This design was run with a modified .lib file in place of the original IHP SG13G2 PDK's. Gate delays, capacitances and power were changed (see the excerpt below), so these are not the results of the original IHP SG13G2. The PDK's .lef, .gds and wire RC files are unchanged.

===== src/rtl/oled_frame_streamer.sv =====
// oled_frame_streamer
//   Streams whole frames from a pixel generator to a 96x64 SSD1331 OLED over
//   its write-only SPI port (mode 3, MSB first). Each frame is a CS-low lead-in,
//   a 6-byte column/row window command, then WIDTH*HEIGHT RGB565 words, followed
//   by a CS-high gap. Frames repeat back-to-back while enable is high.
//
// Ports
//   clock        system clock
//   reset        synchronous, active-high
//   enable       level; sampled in IDLE and at the end of the gap
//   pixel_data   RGB565 value for the current pixel_index
//   pixel_index  row-major pixel index (y*WIDTH + x)
//   oled_cs      chip select, active low
//   oled_sclk    SPI clock, idles high
//   oled_sdin    serial data
//   oled_dc      0 = command byte, 1 = pixel data
//   frame_done   one-cycle pulse on the first gap cycle
//   busy         high whenever the FSM is not in IDLE
module oled_frame_streamer #(
  parameter int WIDTH   = 96,
  parameter int HEIGHT  = 64,
  parameter int CLK_DIV = 4,
  parameter int GAP     = 8
) (
  input  logic        clock,
  input  logic        reset,
  input  logic        enable,
  input  logic [15:0] pixel_data,
  output logic [12:0] pixel_index,
  output logic        oled_cs,
  output logic        oled_sclk,
  output logic        oled_sdin,
  output logic        oled_dc,
  output logic        frame_done,
  output logic        busy
);

  localparam int DW = $clog2(CLK_DIV) + 1;
  localparam int GW = $clog2(GAP) + 1;

  localparam logic [DW-1:0] HALF     = DW'(CLK_DIV - 1);
  localparam logic [DW-1:0] SLOT_END = DW'(2 * CLK_DIV - 1);
  localparam logic [GW-1:0] GAP_END  = GW'(GAP - 1);
  localparam logic [12:0]   LAST_PIX = 13'(WIDTH * HEIGHT - 1);

  localparam logic [2:0] S_IDLE = 3'd0;
  localparam logic [2:0] S_LEAD = 3'd1;
  localparam logic [2:0] S_CMD  = 3'd2;
  localparam logic [2:0] S_PIX  = 3'd3;
  localparam logic [2:0] S_GAP  = 3'd4;

  // Window setup: column range 0..WIDTH-1, row range 0..HEIGHT-1.
  function automatic logic [7:0] cmd_byte(input logic [2:0] n);
    case (n)
      3'd0:    cmd_byte = 8'h15;
      3'd1:    cmd_byte = 8'h00;
      3'd2:    cmd_byte = 8'(WIDTH - 1);
      3'd3:    cmd_byte = 8'h75;
      3'd4:    cmd_byte = 8'h00;
      default: cmd_byte = 8'(HEIGHT - 1);
    endcase
  endfunction

  logic [2:0]    state;
  logic [DW-1:0] div_cnt;
  logic [3:0]    bit_cnt;
  logic [2:0]    byte_cnt;
  logic [GW-1:0] gap_cnt;
  logic [15:0]   shreg;
  logic          idx_inc;

  logic [2:0]    cmd_sel;
  logic [7:0]    cmd_nxt;
  logic [3:0]    last_bit;

  // Byte to launch at the next byte boundary: the first command when leaving
  // LEAD, otherwise the one after the byte currently shifting.
  always_comb begin
    cmd_sel  = (state == S_LEAD) ? 3'd0 : byte_cnt + 3'd1;
    cmd_nxt  = cmd_byte(cmd_sel);
    last_bit = (state == S_PIX) ? 4'd15 : 4'd7;
  end

  // Outputs are registered alongside the state, so every transition below
  // sets the pin values for the first cycle of the state it enters.
  always_ff @(posedge clock) begin
    if (reset) begin
      state       <= S_IDLE;
      div_cnt     <= '0;
      bit_cnt     <= '0;
      byte_cnt    <= '0;
      gap_cnt     <= '0;
      shreg       <= '0;
      idx_inc     <= 1'b0;
      pixel_index <= '0;
      oled_cs     <= 1'b1;
      oled_sclk   <= 1'b1;
      oled_sdin   <= 1'b0;
      oled_dc     <= 1'b0;
      frame_done  <= 1'b0;
      busy        <= 1'b0;
    end else begin
      frame_done <= 1'b0;
      idx_inc    <= 1'b0;

      // Index advances the cycle after a pixel load, giving the generator a
      // full word time to present the next value.
      if (idx_inc)
        pixel_index <= (pixel_index == LAST_PIX) ? '0 : pixel_index + 13'd1;

      case (state)
        S_IDLE: begin
          if (enable) begin
            state   <= S_LEAD;
            oled_cs <= 1'b0;
            busy    <= 1'b1;
            div_cnt <= '0;
          end
        end

        S_LEAD: begin
          if (div_cnt == HALF) begin
            state     <= S_CMD;
            div_cnt   <= '0;
            bit_cnt   <= '0;
            byte_cnt  <= '0;
            shreg     <= {cmd_nxt, 8'h00};
            oled_sdin <= cmd_nxt[7];
            oled_sclk <= 1'b0;
            oled_dc   <= 1'b0;
          end else begin
            div_cnt <= div_cnt + 1'b1;
          end
        end

        S_CMD, S_PIX: begin
          if (div_cnt == HALF)
            oled_sclk <= 1'b1;
          if (div_cnt != SLOT_END) begin
            div_cnt <= div_cnt + 1'b1;
          end else begin
            div_cnt <= '0;
            if (bit_cnt != last_bit) begin
              bit_cnt   <= bit_cnt + 4'd1;
              shreg     <= shreg << 1;
              oled_sdin <= shreg[14];
              oled_sclk <= 1'b0;
            end else begin
              bit_cnt <= '0;
              if (state == S_CMD && byte_cnt != 3'd5) begin
                byte_cnt  <= byte_cnt + 3'd1;
                shreg     <= {cmd_nxt, 8'h00};
                oled_sdin <= cmd_nxt[7];
                oled_sclk <= 1'b0;
              end else if (state == S_CMD || pixel_index != '0) begin
                // pixel_index has already moved past the word just sent; it
                // is back at 0 only after the last pixel of the frame.
                state     <= S_PIX;
                shreg     <= pixel_data;
                oled_sdin <= pixel_data[15];
                oled_sclk <= 1'b0;
                oled_dc   <= 1'b1;
                idx_inc   <= 1'b1;
              end else begin
                state      <= S_GAP;
                gap_cnt    <= '0;
                oled_cs    <= 1'b1;
                oled_sdin  <= 1'b0;
                oled_dc    <= 1'b0;
                frame_done <= 1'b1;
              end
            end
          end
        end

        S_GAP: begin
          if (gap_cnt == GAP_END) begin
            if (enable) begin
              state   <= S_LEAD;
              oled_cs <= 1'b0;
              div_cnt <= '0;
            end else begin
              state <= S_IDLE;
              busy  <= 1'b0;
            end
          end else begin
            gap_cnt <= gap_cnt + 1'b1;
          end
        end

        default: begin
          state <= S_IDLE;
          busy  <= 1'b0;
        end
      endcase
    end
  end

endmodule


===== config.mk =====
export PLATFORM = ihp-sg13g2
export DESIGN_NAME = oled_frame_streamer
export DESIGN_NICKNAME = d
export VERILOG_FILES = /design/src/rtl/oled_frame_streamer.sv
export SDC_FILE = /design/constraint.sdc
export NUM_CORES = 1
export LEC_CHECK = 0
export ABC_AREA = 1
export ABC_CLOCK_PERIOD_IN_PS = 2700
export BUFFER_PORTS_ARGS = -buffer_cell sg13g2_buf_1
export CORE_MARGIN = 20
export CORE_UTILIZATION = 40
export DETAILED_ROUTE_END_ITERATION = 10
export HOLD_SLACK_MARGIN = 0.08
export LIB_FILES = /design/modified/sg13g2_stdcell_typ_1p20V_25C.lib
export PLACE_DENSITY_LB_ADDON = 0.08
export SLEW_MARGIN = 5
export SYNTH_ARGS = -nofsm -noshare
export SYNTH_HDL_FRONTEND = slang
export SYNTH_SLANG_ARGS = --single-unit

===== constraint.sdc =====
create_clock -name clock -period 2.7 [get_ports clock]
set_clock_uncertainty 0.2 [all_clocks]
set_input_delay 0.54 -clock clock [delete_from_list [all_inputs] [get_ports clock]]
set_output_delay 0.54 -clock clock [all_outputs]
set_load 0.05 [all_outputs]

===== ihp-sg13g2_excerpts/config.mk =====
# Excerpt of ihp-sg13g2/config.mk
# The design's config.mk overrides what is set with ?=.
export DONT_USE_CELLS += \
sg13g2_lgcp_1 \
sg13g2_sighold \
sg13g2_slgcp_1 \
sg13g2_dfrbp_2
export CORE_MARGIN ?= 17.5
export PLACE_DENSITY ?= 0.65
export MIN_ROUTING_LAYER    ?= Metal2
export MAX_ROUTING_LAYER    ?= Metal5

===== ihp-sg13g2_excerpts/tech.lef =====
# Excerpt of ihp-sg13g2/lef/sg13g2_tech.lef
LAYER Metal2
  TYPE ROUTING ;
  DIRECTION VERTICAL ;
  PITCH 0.48 ;
  WIDTH 0.20 ;
END Metal2
LAYER Metal3
  TYPE ROUTING ;
  DIRECTION HORIZONTAL ;
  PITCH 0.42 ;
  WIDTH 0.20 ;
END Metal3
LAYER Metal4
  TYPE ROUTING ;
  DIRECTION VERTICAL ;
  PITCH 0.48 ;
  WIDTH 0.20 ;
END Metal4
LAYER Metal5
  TYPE ROUTING ;
  DIRECTION HORIZONTAL ;
  PITCH 0.42 ;
  WIDTH 0.20 ;
END Metal5
# Excerpt of ihp-sg13g2/lef/sg13g2_stdcell.lef
SITE CoreSite
  CLASS CORE ;
  SIZE 0.48 BY 3.78 ;
END CoreSite

===== ihp-sg13g2_excerpts/setRC.tcl =====
# Excerpt of ihp-sg13g2/setRC.tcl
# kohm/um and pF/um, for estimates until the routed wires are extracted.
set_layer_rc -layer Metal2 -resistance 2.53519E-03 -capacitance 1.69121E-04
set_layer_rc -layer Metal3 -resistance 1.54329E-03 -capacitance 1.82832E-04
set_layer_rc -layer Metal4 -resistance 6.31424E-04 -capacitance 1.66454E-04
set_layer_rc -layer Metal5 -resistance 6.84051E-04 -capacitance 8.57431E-05
set_wire_rc -signal -resistance 2.07259E-03 -capacitance 1.73072E-04
set_wire_rc -clock -resistance 2.48603E-03 -capacitance 1.44812E-04

===== ihp-sg13g2_excerpts/modified/cells.lib =====
/* Modified .lib (not the original IHP SG13G2 values) */
/* An excerpt, not the whole library; the values are the modified ones that the flow read. It holds,
   for a selection of cell families, the type with the most total area after synthesis of run 1. It
   also covers part of the worst setup path after synthesis of run 1. Delay tables are given for
   some arcs of that path, cut to the rows and columns near its slews and loads. Of an arc's
   conditions, only those that set its delay on the path are kept. The other tables are samples, cut
   to their first index points. Other cells, attributes and tables are omitted. */
/* /design/modified/sg13g2_stdcell_typ_1p20V_25C.lib (modified) */
library (sg13g2_stdcell_typ_1p20V_25C) {
  delay_model : table_lookup;
  capacitive_load_unit (1,pf);
  leakage_power_unit : "1pW";
  time_unit : "1ns";
  voltage_unit : "1V";
  nom_voltage : 1.2;
  power_lut_template (POWER_7x7ds1) {
    variable_1 : input_transition_time;
    variable_2 : total_output_net_capacitance;
  }
  lu_table_template (TIMING_DELAY_7x7ds1) {
    variable_1 : input_net_transition;
    variable_2 : total_output_net_capacitance;
  }
  power_lut_template (passive_POWER_7x1ds1) {
    variable_1 : input_transition_time;
  }
  cell (sg13g2_a21oi_1) {
    area : 9.072;
    cell_leakage_power : 193.466;
    pin (Y) {
      direction : "output";
      function : "!((A1*A2)+B1)";
      timing () {
        related_pin : "B1";
        timing_sense : negative_unate;
        timing_type : combinational;
        when : "(A1 * !A2)";
        cell_fall (TIMING_DELAY_7x7ds1) {
          index_1 ("0.0186, 0.0966, 0.174");
          index_2 ("0.001, 0.0234, 0.039");
          values ( \
            "0.0258229, 0.0862496, 0.126533", \
            "0.0510963, 0.139807, 0.183607", \
            "0.0645452, 0.179822, 0.231173" \
          );
        }
      }
      internal_power () {
        related_pin : "B1";
        rise_power (POWER_7x7ds1) {
          index_1 ("0.0186, 0.0966, 0.174");
          index_2 ("0.001, 0.0234");
          values ( \
            "0.00121263, 0.00145457", \
            "0.00118049, 0.00132001", \
            "0.00126376, 0.00127861" \
          );
        }
      }
    }
    pin (A1) {
      direction : "input";
      capacitance : 0.00340573;
    }
    pin (A2) {
      direction : "input";
      capacitance : 0.00344592;
    }
    pin (B1) {
      direction : "input";
      capacitance : 0.00325247;
    }
  }
  cell (sg13g2_and2_1) {
    area : 9.072;
    cell_leakage_power : 162.38;
    pin (X) {
      direction : "output";
      function : "(A*B)";
      timing () {
        related_pin : "A";
        timing_sense : positive_unate;
        timing_type : combinational;
        cell_rise (TIMING_DELAY_7x7ds1) {
          index_1 ("0.0186, 0.0966");
          index_2 ("0.001, 0.0234, 0.039");
          values ( \
            "0.102098, 0.208026, 0.275329", \
            "0.15167, 0.259097, 0.326283" \
          );
        }
      }
    }
    pin (A) {
      direction : "input";
      capacitance : 0.00261884;
    }
    pin (B) {
      direction : "input";
      capacitance : 0.0026122;
    }
  }
  cell (sg13g2_buf_1) {
    area : 7.2576;
    cell_leakage_power : 208.499;
    pin (X) {
      direction : "output";
      function : "A";
      timing () {
        related_pin : "A";
        timing_sense : positive_unate;
        timing_type : combinational;
        cell_rise (TIMING_DELAY_7x7ds1) {
          index_1 ("0.0186, 0.0966");
          index_2 ("0.001, 0.0234, 0.039");
          values ( \
            "0.0606351, 0.140684, 0.193847", \
            "0.101229, 0.182058, 0.235307" \
          );
        }
      }
    }
    pin (A) {
      direction : "input";
      capacitance : 0.00235393;
    }
  }
  cell (sg13g2_dfrbpq_1) {
    area : 48.9888;
    cell_leakage_power : 801.51;
    pin (Q) {
      direction : "output";
      function : "IQ";
      timing () {
        related_pin : "CLK";
        timing_sense : non_unate;
        timing_type : rising_edge;
        cell_rise (TIMING_DELAY_7x7ds1) {
          index_1 ("0.0186, 0.0966");
          index_2 ("0.0648, 0.108, 0.18");
          values ( \
            "0.693689, 0.939945, 1.35025", \
            "0.771771, 1.01819, 1.42876" \
          );
        }
      }
    }
    pin (CLK) {
      direction : "input";
      capacitance : 0.00312974;
      internal_power () {
        rise_power (passive_POWER_7x1ds1) {
          index_1 ("0.0186, 0.0966, 0.174");
          values ( \
            "0.00950025, 0.00916803, 0.00919073" \
          );
        }
      }
    }
    pin (D) {
      direction : "input";
      capacitance : 0.00160417;
    }
    pin (RESET_B) {
      direction : "input";
      capacitance : 0.00574793;
    }
    ff (IQ,IQN) {
      clear : "RESET_B'";
      clocked_on : "CLK";
      next_state : "D";
    }
  }
  cell (sg13g2_inv_1) {
    area : 5.4432;
    cell_leakage_power : 77.4939;
    pin (Y) {
      direction : "output";
      function : "!(A)";
      timing () {
        related_pin : "A";
        timing_sense : negative_unate;
        timing_type : combinational;
        cell_rise (TIMING_DELAY_7x7ds1) {
          index_1 ("0.0186, 0.0966, 0.174");
          index_2 ("0.001, 0.0234, 0.039");
          values ( \
            "0.0318753, 0.13159, 0.198612", \
            "0.0617418, 0.197437, 0.26713", \
            "0.0766619, 0.249597, 0.327417" \
          );
        }
      }
    }
    pin (A) {
      direction : "input";
      capacitance : 0.00306817;
    }
  }
  cell (sg13g2_nand2_1) {
    area : 7.2576;
    cell_leakage_power : 199.052;
    pin (Y) {
      direction : "output";
      function : "!(A*B)";
      timing () {
        related_pin : "A";
        timing_sense : negative_unate;
        timing_type : combinational;
        cell_fall (TIMING_DELAY_7x7ds1) {
          index_1 ("0.174, 0.3294, 0.6408, 1.263");
          index_2 ("0.001, 0.0234, 0.039");
          values ( \
            "0.129572, 0.39636, 0.532274", \
            "0.164168, 0.506595, 0.666041", \
            "0.213229, 0.669258, 0.8727", \
            "0.28156, 0.902955, 1.17097" \
          );
        }
      }
    }
    pin (A) {
      direction : "input";
      capacitance : 0.00331882;
    }
    pin (B) {
      direction : "input";
      capacitance : 0.00342484;
    }
  }
  cell (sg13g2_nor2_1) {
    area : 7.2576;
    cell_leakage_power : 94.5328;
    pin (Y) {
      direction : "output";
      function : "!(A+B)";
      timing () {
        related_pin : "B";
        timing_sense : negative_unate;
        timing_type : combinational;
        cell_rise (TIMING_DELAY_7x7ds1) {
          index_1 ("0.0186, 0.0966, 0.174, 0.3294");
          index_2 ("0.001, 0.0234, 0.039");
          values ( \
            "0.0698241, 0.330731, 0.508215", \
            "0.114887, 0.40028, 0.577961", \
            "0.139228, 0.465805, 0.64602", \
            "0.172447, 0.580886, 0.779734" \
          );
        }
      }
    }
    pin (A) {
      direction : "input";
      capacitance : 0.00392248;
    }
    pin (B) {
      direction : "input";
      capacitance : 0.00376559;
    }
  }
  cell (sg13g2_o21ai_1) {
    area : 9.072;
    cell_leakage_power : 238.083;
    pin (Y) {
      direction : "output";
      function : "!((A1+A2)*B1)";
      timing () {
        related_pin : "A2";
        timing_sense : negative_unate;
        timing_type : combinational;
        cell_rise (TIMING_DELAY_7x7ds1) {
          index_1 ("0.174, 0.3294");
          index_2 ("0.001, 0.0234");
          values ( \
            "0.122652, 0.324078", \
            "0.156308, 0.397186" \
          );
        }
      }
      internal_power () {
        related_pin : "B1";
        rise_power (POWER_7x7ds1) {
          index_1 ("0.0186, 0.0966");
          index_2 ("0.001, 0.0234");
          values ( \
            "0.000949377, 0.00123727", \
            "0.000863401, 0.00110496" \
          );
        }
      }
    }
    pin (A1) {
      direction : "input";
      capacitance : 0.00421444;
    }
    pin (A2) {
      direction : "input";
      capacitance : 0.00417575;
    }
    pin (B1) {
      direction : "input";
      capacitance : 0.00401204;
    }
  }
  cell (sg13g2_or4_1) {
    area : 14.5152;
    cell_leakage_power : 264.352;
    pin (X) {
      direction : "output";
      function : "(A+B+C+D)";
      timing () {
        related_pin : "D";
        timing_sense : positive_unate;
        timing_type : combinational;
        cell_fall (TIMING_DELAY_7x7ds1) {
          index_1 ("0.0966, 0.174, 0.3294, 0.6408, 1.263");
          index_2 ("0.001, 0.0234");
          values ( \
            "0.198225, 0.301846", \
            "0.226752, 0.330847", \
            "0.272233, 0.378199", \
            "0.338531, 0.449547", \
            "0.424216, 0.550574" \
          );
        }
      }
    }
    pin (A) {
      direction : "input";
      capacitance : 0.00370063;
    }
    pin (B) {
      direction : "input";
      capacitance : 0.00357092;
    }
    pin (C) {
      direction : "input";
      capacitance : 0.00352408;
    }
    pin (D) {
      direction : "input";
      capacitance : 0.00340667;
    }
  }
  cell (sg13g2_tiehi) {
    area : 7.2576;
    cell_leakage_power : 73.1633;
    pin (L_HI) {
      direction : "output";
      function : "1";
    }
  }
  cell (sg13g2_xor2_1) {
    area : 14.5152;
    cell_leakage_power : 415.838;
    pin (X) {
      direction : "output";
      function : "(A^B)";
      timing () {
        related_pin : "A";
        timing_sense : non_unate;
        timing_type : combinational;
        cell_rise (TIMING_DELAY_7x7ds1) {
          index_1 ("0.0186, 0.0966, 0.174");
          index_2 ("0.001, 0.0234, 0.039");
          values ( \
            "0.0822167, 0.266934, 0.393446", \
            "0.122275, 0.313274, 0.440198", \
            "0.14679, 0.352282, 0.480269" \
          );
        }
      }
    }
    pin (A) {
      direction : "input";
      capacitance : 0.0075263;
    }
    pin (B) {
      direction : "input";
      capacitance : 0.00672765;
    }
  }
}

(results with the modified .lib)
# == Use of the excerpt's cells after synthesis of run 1 ==
# synth_cell_usage
cell,count,area_um2
dfrbpq_1,52,2547.4
a21oi_1,62,562.5
o21ai_1,42,381.0
inv_1,41,223.2
nor2_1,29,210.5
nand2_1,22,159.7
or4_1,3,43.5
buf_1,4,29.0
and2_1,3,27.2
xor2_1,1,14.5
tiehi,1,7.3
types not in the excerpt (20),72,790.8
total,332,4996.6

# == Slew, load and delay along the worst setup path after synthesis of run 1 ==
# No wires, ideal clock.
# synth_path_start
path_type,flip-flop to flip-flop
launch_clk_at_ns,0.0000
# synth_arcs
cell,arc,edges,input_slew_ns,output_load_pF,arc_delay_ns,out_arrival_ns
dfrbpq_1,CLK to Q,rise to rise,0.0000,0.0722,0.7174,0.7174
nand2_1,A to Y,rise to fall,0.6156,0.0111,0.4116,1.1290
or4_1,D to X,fall to fall,0.3323,0.0175,0.3511,1.4801
or4_1,D to X,fall to fall,0.1107,0.0173,0.2788,1.7589
nor2_1,B to Y,fall to rise,0.1059,0.0146,0.2944,2.0533
nand2_1,A to Y,rise to fall,0.3084,0.0073,0.2534,2.3067
o21ai_1,A2 to Y,fall to rise,0.2472,0.0033,0.1614,2.4682
a21oi_1,B1 to Y,rise to fall,0.1186,0.0016,0.0576,2.5257
# synth_capture
arrival_time_ns,2.5257
required_ns,2.2215
slack_ns,-0.3043

(results with the modified .lib)
==> impl_metrics.prom, run 1 <==
# TYPE chip_impl_metric gauge
chip_impl_metric{name="wl_metal2",unit="µm"} 5480
chip_impl_metric{name="timing.final.crit_period",unit="ns"} 2.66
chip_impl_metric{name="post-synth-top-area-fraction",unit="%"} 51.0
chip_impl_info{name="grt_setup_unrepaired",value="true"} 1
chip_impl_metric{name="grt_overflow",unit=""} 0
chip_impl_info{name="synth.most_common_cell",value="sg13g2_a21oi_1"} 1
chip_impl_metric{name="placed_cells",unit=""} 461
chip_impl_metric{name="final-instance-count-excl-fill",unit=""} 511
chip_impl_metric{name="cts_max_level",unit=""} 3
chip_impl_metric{name="cp_max_fo",unit=""} 7
chip_impl_metric{name="num_rows",unit=""} 28
chip_impl_metric{name="antenna-diode-count",unit=""} 0
chip_impl_metric{name="syn-instance-count",unit=""} 332
chip_impl_metric{name="synth_warnings",unit=""} 1
chip_impl_metric{name="antenna_violating_nets_post_route",unit=""} 0
chip_impl_metric{name="cts_sinks",unit=""} 52
chip_impl_metric{name="drv_cap",unit=""} 0
chip_impl_metric{name="post_synth_mux_area_share",unit="%"} 0
chip_impl_metric{name="grt_util_all_layers",unit="%"} 5.68
chip_impl_metric{name="port_buffers",unit=""} 37
chip_impl_metric{name="grt_first_pass_wirelength",unit="µm"} 15000
chip_impl_metric{name="pwr_density_cell",unit="mW/mm²"} 373
chip_impl_metric{name="antenna_found_initial",unit=""} 0
chip_impl_metric{name="finalSetupTns",unit="ns"} 0
chip_impl_metric{name="floorplan.core_area",unit="mm²"} 0.0118
chip_impl_metric{name="synth-compound-area-share",unit="%"} 23.0
chip_impl_metric{name="clock_path_buffers",unit=""} 2
chip_impl_info{name="start_kind",value="flip-flop"} 1
chip_impl_metric{name="slew_viol_final",unit=""} 0
chip_impl_metric{name="layout.nets",unit=""} 525
chip_impl_metric{name="floorplan.initialDensity",unit="%"} 42.4
chip_impl_metric{name="postSynthRegisterBits",unit=""} 52
chip_impl_metric{name="total_power",unit="W"} 0.00249
chip_impl_metric{name="simple_gate_share_of_the_synthesized_area",unit="%"} 17.9
chip_impl_metric{name="dr_wl_metal3",unit="µm"} 4230
chip_impl_metric{name="die-area",unit="mm²"} 0.0230
chip_impl_metric{name="part_of_the_yosys_area_used_for_sequential_elements",unit="%"} 51.0
chip_impl_metric{name="yosys.area_share.xor_xnor",unit="%"} 0.291
chip_impl_metric{name="final_setup_fails",unit=""} 0
chip_impl_metric{name="i_o_pins",unit=""} 38
chip_impl_metric{name="drive_gt1_share",unit="%"} 17.8
chip_impl_metric{name="die_y",unit="µm"} 152
chip_impl_metric{name="tightest_pin_transition",unit="ns"} 0.303
chip_impl_info{name="hp-class",value="primary input to flip-flop"} 1
chip_impl_metric{name="wl_metal4",unit="µm"} 275
chip_impl_metric{name="wirelength",unit="µm"} 9990
chip_impl_info{name="dominant_cells_by_area_after_synthesis",value="sg13g2_dfrbpq_1 (51%), sg13g2_a21oi_1 (11%), sg13g2_o21ai_1 (7.6%)"} 1
chip_impl_metric{name="synth_area_per_cell",unit="µm²"} 15.1
chip_impl_metric{name="first_global_vias",unit=""} 2478
chip_impl_metric{name="area_growth_syn_to_layout",unit="%"} 33.4
chip_impl_metric{name="via_per_inst",unit=""} 5.18
chip_impl_metric{name="half_perimeter_wire_length_of_the_detailed_placement_result",unit="µm"} 7410
chip_impl_metric{name="cts_hold_repair.buffers",unit=""} 0
chip_impl_info{name="status",value="completed"} 1
chip_impl_metric{name="grt_start_max_net_pins",unit=""} 9
chip_impl_metric{name="pre_cts_ws",unit="ns"} -0.0699
chip_impl_metric{name="slew-limit-headroom",unit="%"} 87.9
chip_impl_metric{name="clk-insertion-delay-late",unit="ns"} 0.30
chip_impl_metric{name="netlist-cell-type-count",unit=""} 31
chip_impl_info{name="synth_comb_area_leader",value="compound AO/OA/AOI/OAI gates"} 1
chip_impl_metric{name="layout_worst_path_cycle_share",unit="%"} 98.6
chip_impl_metric{name="die-width",unit="µm"} 152
chip_impl_info{name="timing_worst_setup_path_type",value="flip-flop to flip-flop"} 1
chip_impl_info{name="root_buffer",value="sg13g2_buf_4"} 1
chip_impl_metric{name="routabilityCongestion",unit=""} 0.505
chip_impl_metric{name="cp_data_required_time",unit="ns"} 2.53
chip_impl_metric{name="cp.arrival",unit="ns"} 2.50
chip_impl_metric{name="cts.clk_slew.worst_paths",unit="ns"} 0.07
chip_impl_metric{name="taps",unit=""} 0
chip_impl_metric{name="cts_inserted_buffers",unit=""} 9
chip_impl_info{name="synth_largest_area_cell",value="sg13g2_dfrbpq_1"} 1
chip_impl_info{name="cts_tree",value="built"} 1
chip_impl_info{name="yosys-top-cells-count",value="sg13g2_a21oi_1 (62), sg13g2_dfrbpq_1 (52), sg13g2_o21ai_1 (42)"} 1
chip_impl_metric{name="pins_over_their_fanout_limit",unit=""} 0
chip_impl_metric{name="hold_ws",unit="ns"} 0.329
chip_impl_metric{name="synth_area",unit="mm²"} 0.00500
chip_impl_metric{name="fmaxAchievable",unit="GHz"} 0.376
chip_impl_metric{name="drt_drc_violations_left",unit=""} 0
chip_impl_metric{name="detailedRoute.firstPassIterationCount",unit=""} 4
chip_impl_metric{name="vias",unit=""} 2647
chip_impl_metric{name="total_leakage_power",unit="nW"} 476
chip_impl_metric{name="hold_violation_count_in_the_final_report",unit=""} 0
chip_impl_metric{name="ir_worst_vdd",unit="mV"} 4.86
chip_impl_metric{name="postLayoutSetupSlackWorst",unit="ns"} 0.0380
chip_impl_metric{name="detailedRoute.firstIterationViolations",unit=""} 121
chip_impl_info{name="synth_flop_cell",value="sg13g2_dfrbpq_1"} 1
chip_impl_metric{name="wl_per_cell",unit="µm"} 19.5
chip_impl_info{name="worstSetupEndpointType",value="flip-flop"} 1
per-stage QoR:
stage | instance area [µm²] | utilization, %
after floorplan | 5380 | -
after global placement | 5960 | 50.5
after detailed placement | 5960 | 50.5
after CTS | 6280 | 53.3
after global routing | 6670 | 56.6
final | 6670 | 56.6
report_power, final:
group	internal, W	total, W	switching, W
logic	0.000400	0.00104	0.000643
registers	0.00108	0.00114	0.0000634
clock network	0.000120	0.000307	0.000187
total	0.00160	0.00249	0.000893
kinds of logic (layout without fill, tap and decap cells):
kind of cell | after synthesis | count (layout)
AO/OA/AOI/OAI | 120 | 120
other | 1 | 52
AND/OR/NAND/NOR | 102 | 102
buffers and inverters | 56 | 184
flip-flops | 52 | 52
XOR/XNOR | 1 | 1
cells in the final DEF, fill, tap and decap left out, drive strengths merged:
| master | Yosys | layout |
|---|---|---|
| nor3 | 9 | 9 |
| nand4 | 4 | 4 |
| nor2b | 4 | 4 |
| buf | 10 | 134 |
| nand3 | 10 | 10 |
| inv | 46 | 50 |
| and4 | 1 | 1 |
| a221oi | 7 | 7 |
| xor2 | 1 | 1 |
| and2 | 3 | 3 |
| nand2b | 2 | 2 |
| a21oi | 64 | 64 |
| o21ai | 42 | 42 |
| or3 | 1 | 1 |
| nor2 | 34 | 34 |
| a22oi | 7 | 7 |
| and3 | 1 | 1 |
| dfrbpq | 52 | 52 |
| tiehi | 1 | 52 |
| nand2 | 29 | 29 |
| or4 | 3 | 3 |
| nand3b | 1 | 1 |
timing repair:
action,in CTS,in global routing
pin swaps,5,17
cloned,0,0
endpoints found under the setup margin,22,37
gates resized for setup,6,51
setup buffers,18,20
layer usage:
layer   part of all wire, %  up-vias  GRT usage, %
Metal1                    -     1476             -
Metal2                   55     1113          14.5
Metal3                   42       58          8.88
Metal4                  2.8        0             0
Metal5                    0        -             0
sequential cells by signal, indices dropped and copies added (netlist names), 3 cells and up:
register / flops
shreg: 15
pixel_index: 13
bit_cnt: 4
gap_cnt: 4
byte_cnt: 3
div_cnt: 3
state: 3
layout make-up:
cell class,instances,area (µm²)
fill,687,5120
sequential,52,2560
multi-input combinational,223,2160
timing repair buffer,122,1110
tie,52,377
inverter,46,290
clock buffer,12,152
clock inverter,4,21.8
critical path: stages (launching register included):
cell and delay, ns:
sg13g2_dfrbpq_2 0.47, sg13g2_inv_8 0.07, sg13g2_nand2_2 0.19, sg13g2_nor2_2 0.16, sg13g2_buf_2 0.17, sg13g2_a21oi_2 0.08
sg13g2_o21ai_1 0.10, sg13g2_buf_2 0.18, sg13g2_nor2_2 0.09, sg13g2_buf_2 0.12, sg13g2_a21oi_2 0.12, sg13g2_buf_4 0.18
sg13g2_nand3_1 0.16, sg13g2_a21oi_1 0.10
path summary, 6_finish.rpt:
check           startpoint         to  slack [ns]  depth (start not counted)
max               state[2]   shreg[0]        0.04                         13
max reg2reg       state[2]   shreg[0]        0.04                         13
min          pixel_data[3]   shreg[3]        0.33                          3
min reg2reg      oled_sclk  oled_sclk        0.41                          2
Note: power is estimated with default switching activity, not from simulation.
==> run 2: changes to the inputs <==
Settings changed: ABC_AREA 1 to 0, ABC_CLOCK_PERIOD_IN_PS 2700 to unset.
(results with the modified .lib)
==> impl_metrics.prom, run 2 <==
# TYPE chip_impl_metric gauge
chip_impl_info{name="status",value="completed"} 1
chip_impl_metric{name="placed_cells",unit=""} 469
chip_impl_info{name="hp-class",value="primary input to flip-flop"} 1
chip_impl_metric{name="die-width",unit="µm"} 157
chip_impl_metric{name="antenna_violating_nets_post_route",unit=""} 0
chip_impl_metric{name="layout_worst_path_cycle_share",unit="%"} 92.9
chip_impl_metric{name="hold_violation_count_in_the_final_report",unit=""} 0
chip_impl_info{name="layout.cells.most_common",value="sg13g2_buf_1"} 1
chip_impl_metric{name="floorplan.core_area",unit="mm²"} 0.0132
chip_impl_info{name="synth_largest_area_cell",value="sg13g2_dfrbpq_1"} 1
chip_impl_metric{name="cp_max_fo",unit=""} 6
chip_impl_metric{name="cts_sinks",unit=""} 52
chip_impl_metric{name="intPower",unit="W"} 0.00116
chip_impl_metric{name="cts_max_level",unit=""} 3
chip_impl_metric{name="grt_util_all_layers",unit="%"} 5.97
chip_impl_info{name="worstSetupEndpointType",value="flip-flop"} 1
chip_impl_metric{name="drv_cap",unit=""} 0
chip_impl_info{name="commonest_non_fill_non_tap_cells_in_the_layout",value="sg13g2_buf_1 (102), sg13g2_tiehi (52), sg13g2_dfrbpq_1 (35)"} 1
chip_impl_metric{name="antenna-diode-count",unit=""} 0
chip_impl_metric{name="final_setup_fails",unit=""} 0
chip_impl_metric{name="die-area",unit="mm²"} 0.0247
chip_impl_metric{name="antenna_found_initial",unit=""} 0
chip_impl_metric{name="net-switching-power",unit="W"} 0.000471
chip_impl_metric{name="final-instance-count-excl-fill",unit=""} 492
chip_impl_metric{name="cp.arrival",unit="ns"} 2.32
chip_impl_metric{name="part_of_the_yosys_area_used_for_sequential_elements",unit="%"} 46.3
chip_impl_info{name="cp_common_cell",value="sg13g2_buf_1"} 1
chip_impl_info{name="synth_flop_cell",value="sg13g2_dfrbpq_1"} 1
chip_impl_metric{name="synth_area",unit="mm²"} 0.00550
chip_impl_metric{name="ir_worst_vdd",unit="mV"} 2.54
chip_impl_metric{name="post-synth-top-area-fraction",unit="%"} 46.3
chip_impl_metric{name="worst_path_largest_cell_delay",unit="ns"} 0.47
chip_impl_metric{name="num_rows",unit=""} 30
chip_impl_metric{name="netlist-cell-type-count",unit=""} 35
chip_impl_metric{name="postLayoutSetupSlackWorst",unit="ns"} 0.191
chip_impl_metric{name="layout.nets",unit=""} 506
chip_impl_metric{name="half_perimeter_wire_length_of_the_detailed_placement_result",unit="µm"} 8300
chip_impl_metric{name="power_frac_comb",unit="%"} 22.3
chip_impl_metric{name="synth_area_per_cell",unit="µm²"} 16.4
chip_impl_metric{name="wirelength",unit="µm"} 10500
chip_impl_info{name="dominant_cells_by_area_after_synthesis",value="sg13g2_dfrbpq_1 (46%), sg13g2_a21oi_1 (5.1%), sg13g2_nor2_1 (4.1%)"} 1
chip_impl_metric{name="slew-limit-headroom",unit="%"} 86.9
chip_impl_metric{name="dr_wl_metal3",unit="µm"} 4790
chip_impl_info{name="cts_tree",value="built"} 1
chip_impl_info{name="timing_worst_setup_path_type",value="flip-flop to flip-flop"} 1
chip_impl_metric{name="pins_over_their_fanout_limit",unit=""} 0
chip_impl_info{name="largest_register",value="shreg"} 1
chip_impl_metric{name="clkPwrFrac",unit="%"} 19.1
chip_impl_metric{name="wl_metal2",unit="µm"} 5460
chip_impl_metric{name="total_leakage_power",unit="nW"} 572
chip_impl_info{name="yosys-top-cells-count",value="sg13g2_dfrbpq_1 (52), sg13g2_a21oi_1 (31), sg13g2_nor2_1 (31)"} 1
chip_impl_metric{name="detailedRoute.firstPassIterationCount",unit=""} 4
chip_impl_metric{name="first_global_vias",unit=""} 2785
chip_impl_metric{name="postSynthRegisterBits",unit=""} 52
chip_impl_metric{name="taps",unit=""} 0
chip_impl_metric{name="pwr_density_cell",unit="mW/mm²"} 244
chip_impl_metric{name="detailedRoute.firstIterationViolations",unit=""} 90
chip_impl_metric{name="port_buffers",unit=""} 37
chip_impl_info{name="synth.most_common_cell",value="sg13g2_dfrbpq_1"} 1
chip_impl_metric{name="power.share.sequential",unit="%"} 58.6
chip_impl_metric{name="drt_drc_violations_left",unit=""} 0
chip_impl_metric{name="drive_gt1_share",unit="%"} 9.96
chip_impl_metric{name="grt_start_max_net_pins",unit=""} 9
chip_impl_metric{name="stdcell_area",unit="mm²"} 0.00669
chip_impl_metric{name="wl_per_cell",unit="µm"} 21.3
chip_impl_metric{name="grt_first_pass_wirelength",unit="µm"} 16800
chip_impl_metric{name="floorplan.initialDensity",unit="%"} 41.6
chip_impl_metric{name="die_y",unit="µm"} 157
chip_impl_metric{name="clk-insertion-delay-late",unit="ns"} 0.30
chip_impl_metric{name="dpl-instance-area",unit="mm²"} 0.00643
chip_impl_info{name="crit_path_top_delay_cell",value="sg13g2_dfrbpq_2"} 1
chip_impl_metric{name="i_o_pins",unit=""} 38
chip_impl_metric{name="timing.critical_path.buf_inv",unit=""} 3
chip_impl_metric{name="vias",unit=""} 2685
chip_impl_info{name="critical-path-top-delay-family",value="buffers and inverters"} 1
chip_impl_metric{name="cts_hold_repair.buffers",unit=""} 0
chip_impl_metric{name="tightest_pin_transition",unit="ns"} 0.327
chip_impl_info{name="path_cells",value="nand3_1 > buf_1 > a21oi_2 > and3_1 > buf_1 > buf_1 > a221oi_1 > a221oi_1"} 1
chip_impl_info{name="layout_top_registers",value="shreg (15), pixel_index (13)"} 1
chip_impl_metric{name="routabilityCongestion",unit=""} 0.467
chip_impl_metric{name="flip_flop_count_of_the_largest_register_after_layout",unit=""} 15
chip_impl_metric{name="via_per_inst",unit=""} 5.46
chip_impl_info{name="start_kind",value="flip-flop"} 1
chip_impl_metric{name="cts.clk_slew.worst_paths",unit="ns"} 0.07
chip_impl_metric{name="clock_path_buffers",unit=""} 2
chip_impl_metric{name="syn-instance-count",unit=""} 336
chip_impl_metric{name="cts_inserted_buffers",unit=""} 9
chip_impl_metric{name="slew_viol_final",unit=""} 0
chip_impl_metric{name="fmaxAchievable",unit="GHz"} 0.399
chip_impl_metric{name="wl_metal4",unit="µm"} 223
chip_impl_metric{name="area_growth_syn_to_layout",unit="%"} 21.6
chip_impl_metric{name="power_switching_share",unit="%"} 28.9
chip_impl_info{name="root_buffer",value="sg13g2_buf_4"} 1
chip_impl_metric{name="timing.final.crit_period",unit="ns"} 2.51
chip_impl_metric{name="synth_warnings",unit=""} 1
chip_impl_metric{name="cp_data_required_time",unit="ns"} 2.51
chip_impl_metric{name="pre_cts_ws",unit="ns"} -0.0262
chip_impl_metric{name="grt_overflow",unit=""} 0
## run 2: logic make-up after synthesis
group	share of synthesized area, %
AOI/OAI and AO/OA	13.8
xor gates and xnor gates	4.75
buffers and inverters	5.84
DFF	46.3
muxes	3.96
other	0.132
and+or+nand+nor	25.2
## run 2: path summary, 6_finish.rpt
| check | start | slack, ns | depth (start not counted) | endpoint |
|---|---|---|---|---|
| hold / removal | pixel_data[9] | 0.35 | 3 | shreg[9] |
| setup reg to reg | bit_cnt[0] | 0.19 | 8 | shreg[8] |
| setup / recovery | bit_cnt[0] | 0.19 | 8 | shreg[8] |
| hold reg to reg | oled_sdin | 0.41 | 2 | oled_sdin |
## run 2: area by class of cell
class	instances	area [µm²]
multi-input cells	251	2650
inverters	13	70.8
repair buffers	108	835
flip-flops and latches	52	2580
fillers	795	6540
clock buffers	12	152
tie cells	52	377
clock inverters	4	21.8
## run 2: through the flow
stage | utilization [%] | hold WS (ns) | total power (W) | setup TNS (ns)
2_1_floorplan | - | 0.343 | 0.00122 | -0.260
3_3_place_gp | 48.6 | 0.358 | 0.00132 | -0.136
3_5_place_dp | 48.6 | 0.385 | 0.00132 | -0.0635
4_1_cts | 49.9 | 0.340 | 0.00163 | 0
5_1_grt | 50.6 | 0.343 | 0.00172 | -0.0155
6_report | 50.6 | 0.349 | 0.00163 | 0
## run 2: power groups by stage
stage	clock network (W)	registers [W]	logic (W)
after floorplan	0	0.000983	0.000235
after global placement	0	0.000969	0.000353
after detailed placement	0	0.000970	0.000353
after CTS	0.000327	0.000951	0.000356
after global routing	0.000355	0.000955	0.000407
final	0.000311	0.000955	0.000363
## run 2: worst min-delay path: stages
cell             delay (ns)
sg13g2_buf_1           0.06
sg13g2_a22oi_1         0.09
sg13g2_a221oi_1        0.09
## run 2: repair_timing
item / CTS / global route
endpoints found under the setup margin: 4 / 23
gates resized for setup: 1 / 10
pin swaps: 1 / 6
setup buffers: 0 / 7
hold endpoints to repair: 0 / 0
## run 2: routing by layer
| metal | global-route usage [%] | share of wire (%) |
|---|---|---|
| Metal2 | 14.5 | 52 |
| Metal3 | 9.92 | 46 |
| Metal4 | 0 | 2.1 |
| Metal5 | 0 | 0 |
==> run 3: changes to the inputs <==
Settings changed: CORE_UTILIZATION 40 to 53.
(results with the modified .lib)
==> impl_metrics.prom, run 3 (synthesized netlist as in run 2, its figures left out) <==
# TYPE chip_impl_metric gauge
chip_impl_info{name="worst_reg2reg_startpoint",value="state[2]"} 1
chip_impl_metric{name="die_y",unit="µm"} 142
chip_impl_info{name="worstSetupEndpointType",value="flip-flop"} 1
chip_impl_metric{name="timing.final.crit_period",unit="ns"} 2.60
chip_impl_metric{name="layout.nets",unit=""} 494
chip_impl_metric{name="half_perimeter_wire_length_of_the_detailed_placement_result",unit="µm"} 8130
chip_impl_metric{name="placed_cells",unit=""} 455
chip_impl_info{name="largest_register",value="shreg"} 1
chip_impl_metric{name="power_switching_share",unit="%"} 28.9
chip_impl_metric{name="final_setup_fails",unit=""} 0
chip_impl_metric{name="hold_violation_count_in_the_final_report",unit=""} 0
chip_impl_metric{name="grt_util_all_layers",unit="%"} 7.08
chip_impl_metric{name="cp_max_fo",unit=""} 8
chip_impl_metric{name="detailedRoute.firstPassIterationCount",unit=""} 4
chip_impl_metric{name="slew_viol_final",unit=""} 0
chip_impl_metric{name="final-instance-count-excl-fill",unit=""} 480
chip_impl_info{name="start_kind",value="flip-flop"} 1
chip_impl_metric{name="cts.clk_slew.worst_paths",unit="ns"} 0.06
chip_impl_metric{name="net-switching-power",unit="W"} 0.000468
chip_impl_metric{name="hold_ws",unit="ns"} 0.346
chip_impl_metric{name="grt_start_max_net_pins",unit=""} 9
chip_impl_metric{name="pwr_density_cell",unit="mW/mm²"} 246
chip_impl_metric{name="slew-limit-headroom",unit="%"} 86.1
chip_impl_metric{name="wl_per_cell",unit="µm"} 21.4
chip_impl_metric{name="pins_over_their_fanout_limit",unit=""} 0
chip_impl_info{name="layout_top_registers",value="shreg (15), pixel_index (13)"} 1
chip_impl_metric{name="total_leakage_power",unit="nW"} 328
chip_impl_metric{name="layout_worst_path_cycle_share",unit="%"} 96.2
chip_impl_metric{name="fmaxAchievable",unit="GHz"} 0.385
chip_impl_metric{name="ir_worst_vdd",unit="mV"} 3.17
chip_impl_info{name="layout.cells.most_common",value="sg13g2_buf_1"} 1
chip_impl_metric{name="die-width",unit="µm"} 142
chip_impl_info{name="root_buffer",value="sg13g2_buf_4"} 1
chip_impl_metric{name="floorplan.initialDensity",unit="%"} 55.3
chip_impl_metric{name="ff2ff_path_depth",unit=""} 7
chip_impl_metric{name="grt_overflow",unit=""} 0
chip_impl_metric{name="power_frac_comb",unit="%"} 22.2
chip_impl_metric{name="cts_sinks",unit=""} 52
chip_impl_metric{name="die-area",unit="mm²"} 0.0201
chip_impl_info{name="critical_register_to_register_path_endpoint",value="shreg[0]"} 1
chip_impl_metric{name="antenna-diode-count",unit=""} 0
chip_impl_metric{name="intPower",unit="W"} 0.00115
chip_impl_metric{name="hold_path_depth",unit=""} 3
chip_impl_metric{name="regToRegSetupSlack",unit="ns"} 0.10
chip_impl_metric{name="tightest_pin_transition",unit="ns"} 0.348
chip_impl_metric{name="clkPwrFrac",unit="%"} 18.9
chip_impl_info{name="cts_tree",value="built"} 1
chip_impl_metric{name="cts_inserted_buffers",unit=""} 9
chip_impl_metric{name="drt_drc_violations_left",unit=""} 0
chip_impl_metric{name="area_growth_syn_to_layout",unit="%"} 19.8
chip_impl_info{name="commonest_non_fill_non_tap_cells_in_the_layout",value="sg13g2_buf_1 (87), sg13g2_tiehi (52), sg13g2_dfrbpq_1 (36)"} 1
chip_impl_info{name="timing_worst_setup_path_type",value="flip-flop to flip-flop"} 1
chip_impl_metric{name="wirelength",unit="µm"} 10300
chip_impl_metric{name="first_global_vias",unit=""} 2717
chip_impl_metric{name="detailedRoute.firstIterationViolations",unit=""} 165
chip_impl_metric{name="cp.arrival",unit="ns"} 2.46
chip_impl_metric{name="i_o_pins",unit=""} 38
chip_impl_metric{name="via_per_inst",unit=""} 5.63
chip_impl_info{name="min_from",value="pixel_data[11]"} 1
chip_impl_metric{name="taps",unit=""} 0
chip_impl_metric{name="finalSetupTns",unit="ns"} 0
chip_impl_metric{name="antenna_found_initial",unit=""} 0
chip_impl_metric{name="port_buffers",unit=""} 37
chip_impl_metric{name="power.share.sequential",unit="%"} 58.9
chip_impl_info{name="holdPathEnd",value="shreg[11]"} 1
chip_impl_metric{name="clock_path_buffers",unit=""} 2
chip_impl_metric{name="routabilityCongestion",unit=""} 0.477
chip_impl_metric{name="floorplan.core_area",unit="mm²"} 0.00995
chip_impl_metric{name="grt_first_pass_wirelength",unit="µm"} 15900
chip_impl_metric{name="cp_data_required_time",unit="ns"} 2.56
chip_impl_metric{name="clk-insertion-delay-late",unit="ns"} 0.31
chip_impl_metric{name="antenna_violating_nets_post_route",unit=""} 0
chip_impl_metric{name="drv_cap",unit=""} 0
chip_impl_metric{name="cts_max_level",unit=""} 3
chip_impl_metric{name="cts_hold_repair.buffers",unit=""} 0
chip_impl_metric{name="drive_gt1_share",unit="%"} 10.4
chip_impl_metric{name="flip_flop_count_of_the_largest_register_after_layout",unit=""} 15
chip_impl_metric{name="vias",unit=""} 2703
chip_impl_info{name="status",value="completed"} 1
chip_impl_metric{name="num_rows",unit=""} 26
chip_impl_info{name="hp-class",value="primary input to flip-flop"} 1
[run 3: what timing repair did]
item | 4_1_cts | 5_1_grt
setup endpoints to repair | 1 | 28
gates resized for setup | 0 | 8
gates cloned | 0 | 0
pin swaps | 1 | 7
setup buffers | 1 | 8
[run 3: area by class of cell]
| type | count | area, µm² |
|---|---|---|
| Sequential cell | 52 | 2580 |
| Tie cell | 52 | 377 |
| Multi-Input combinational cell | 251 | 2650 |
| Timing Repair Buffer | 96 | 748 |
| Fill cell | 521 | 3360 |
| Clock buffer | 12 | 152 |
| Clock inverter | 4 | 21.8 |
| Inverter | 13 | 70.8 |
[run 3: layer usage]
layer	global-route usage, %	wire, µm	vias to the layer above
Metal5	0	17	-
Metal4	0	435	2
Metal3	11.3	4510	70
Metal2	17.8	5310	1176
Metal1	-	-	1455
[run 3: how the worst max path moves through the flow]
| stage | startpoint | endpoint | slack, ns | cells past startpoint |
|---|---|---|---|---|
| 5_1_grt | div_cnt[2] | shreg[9] | -0.01 | 7 |
| 4_1_cts | state[0] | shreg[9] | 0.01 | 7 |
| 3_3_place_gp | bit_cnt[0] | state[0] | 0.10 | 6 |
| 3_5_place_dp | state[0] | shreg[0] | 0.06 | 6 |
| 2_1_floorplan | pixel_index[2] | shreg[13] | -0.08 | 7 |
| 6_report | state[2] | shreg[0] | 0.10 | 7 |
[run 3: power by group through the flow]
| stage | logic [W] | registers, W | clock network (W) |
|---|---|---|---|
| after floorplan | 0.000235 | 0.000983 | 0 |
| after global placement | 0.000341 | 0.000967 | 0 |
| after detailed placement | 0.000346 | 0.000969 | 0 |
| after CTS | 0.000348 | 0.000951 | 0.000319 |
| after global routing | 0.000397 | 0.000954 | 0.000348 |
| final | 0.000360 | 0.000954 | 0.000306 |
[run 3: critical path: stages (launching register included)]
cell,delay [ns]
sg13g2_dfrbpq_1,0.50
sg13g2_nand3b_1,0.28
sg13g2_buf_1,0.15
sg13g2_nand2_2,0.09
sg13g2_buf_1,0.23
sg13g2_nand3_1,0.34
sg13g2_nor4_1,0.41
sg13g2_a21o_1,0.17
[run 3: metrics by stage]
step                utilization, %  total power [W]  cell area [µm²]  setup slack, ns
global route                  66.2          0.00170             6590          -0.0115
detailed placement            63.5          0.00132             6320           0.0564
floorplan                        -          0.00122             5940          -0.0849
CTS                           65.3          0.00162             6500           0.0127
finish                        66.2          0.00162             6590            0.103
global placement              63.5          0.00131             6320            0.104
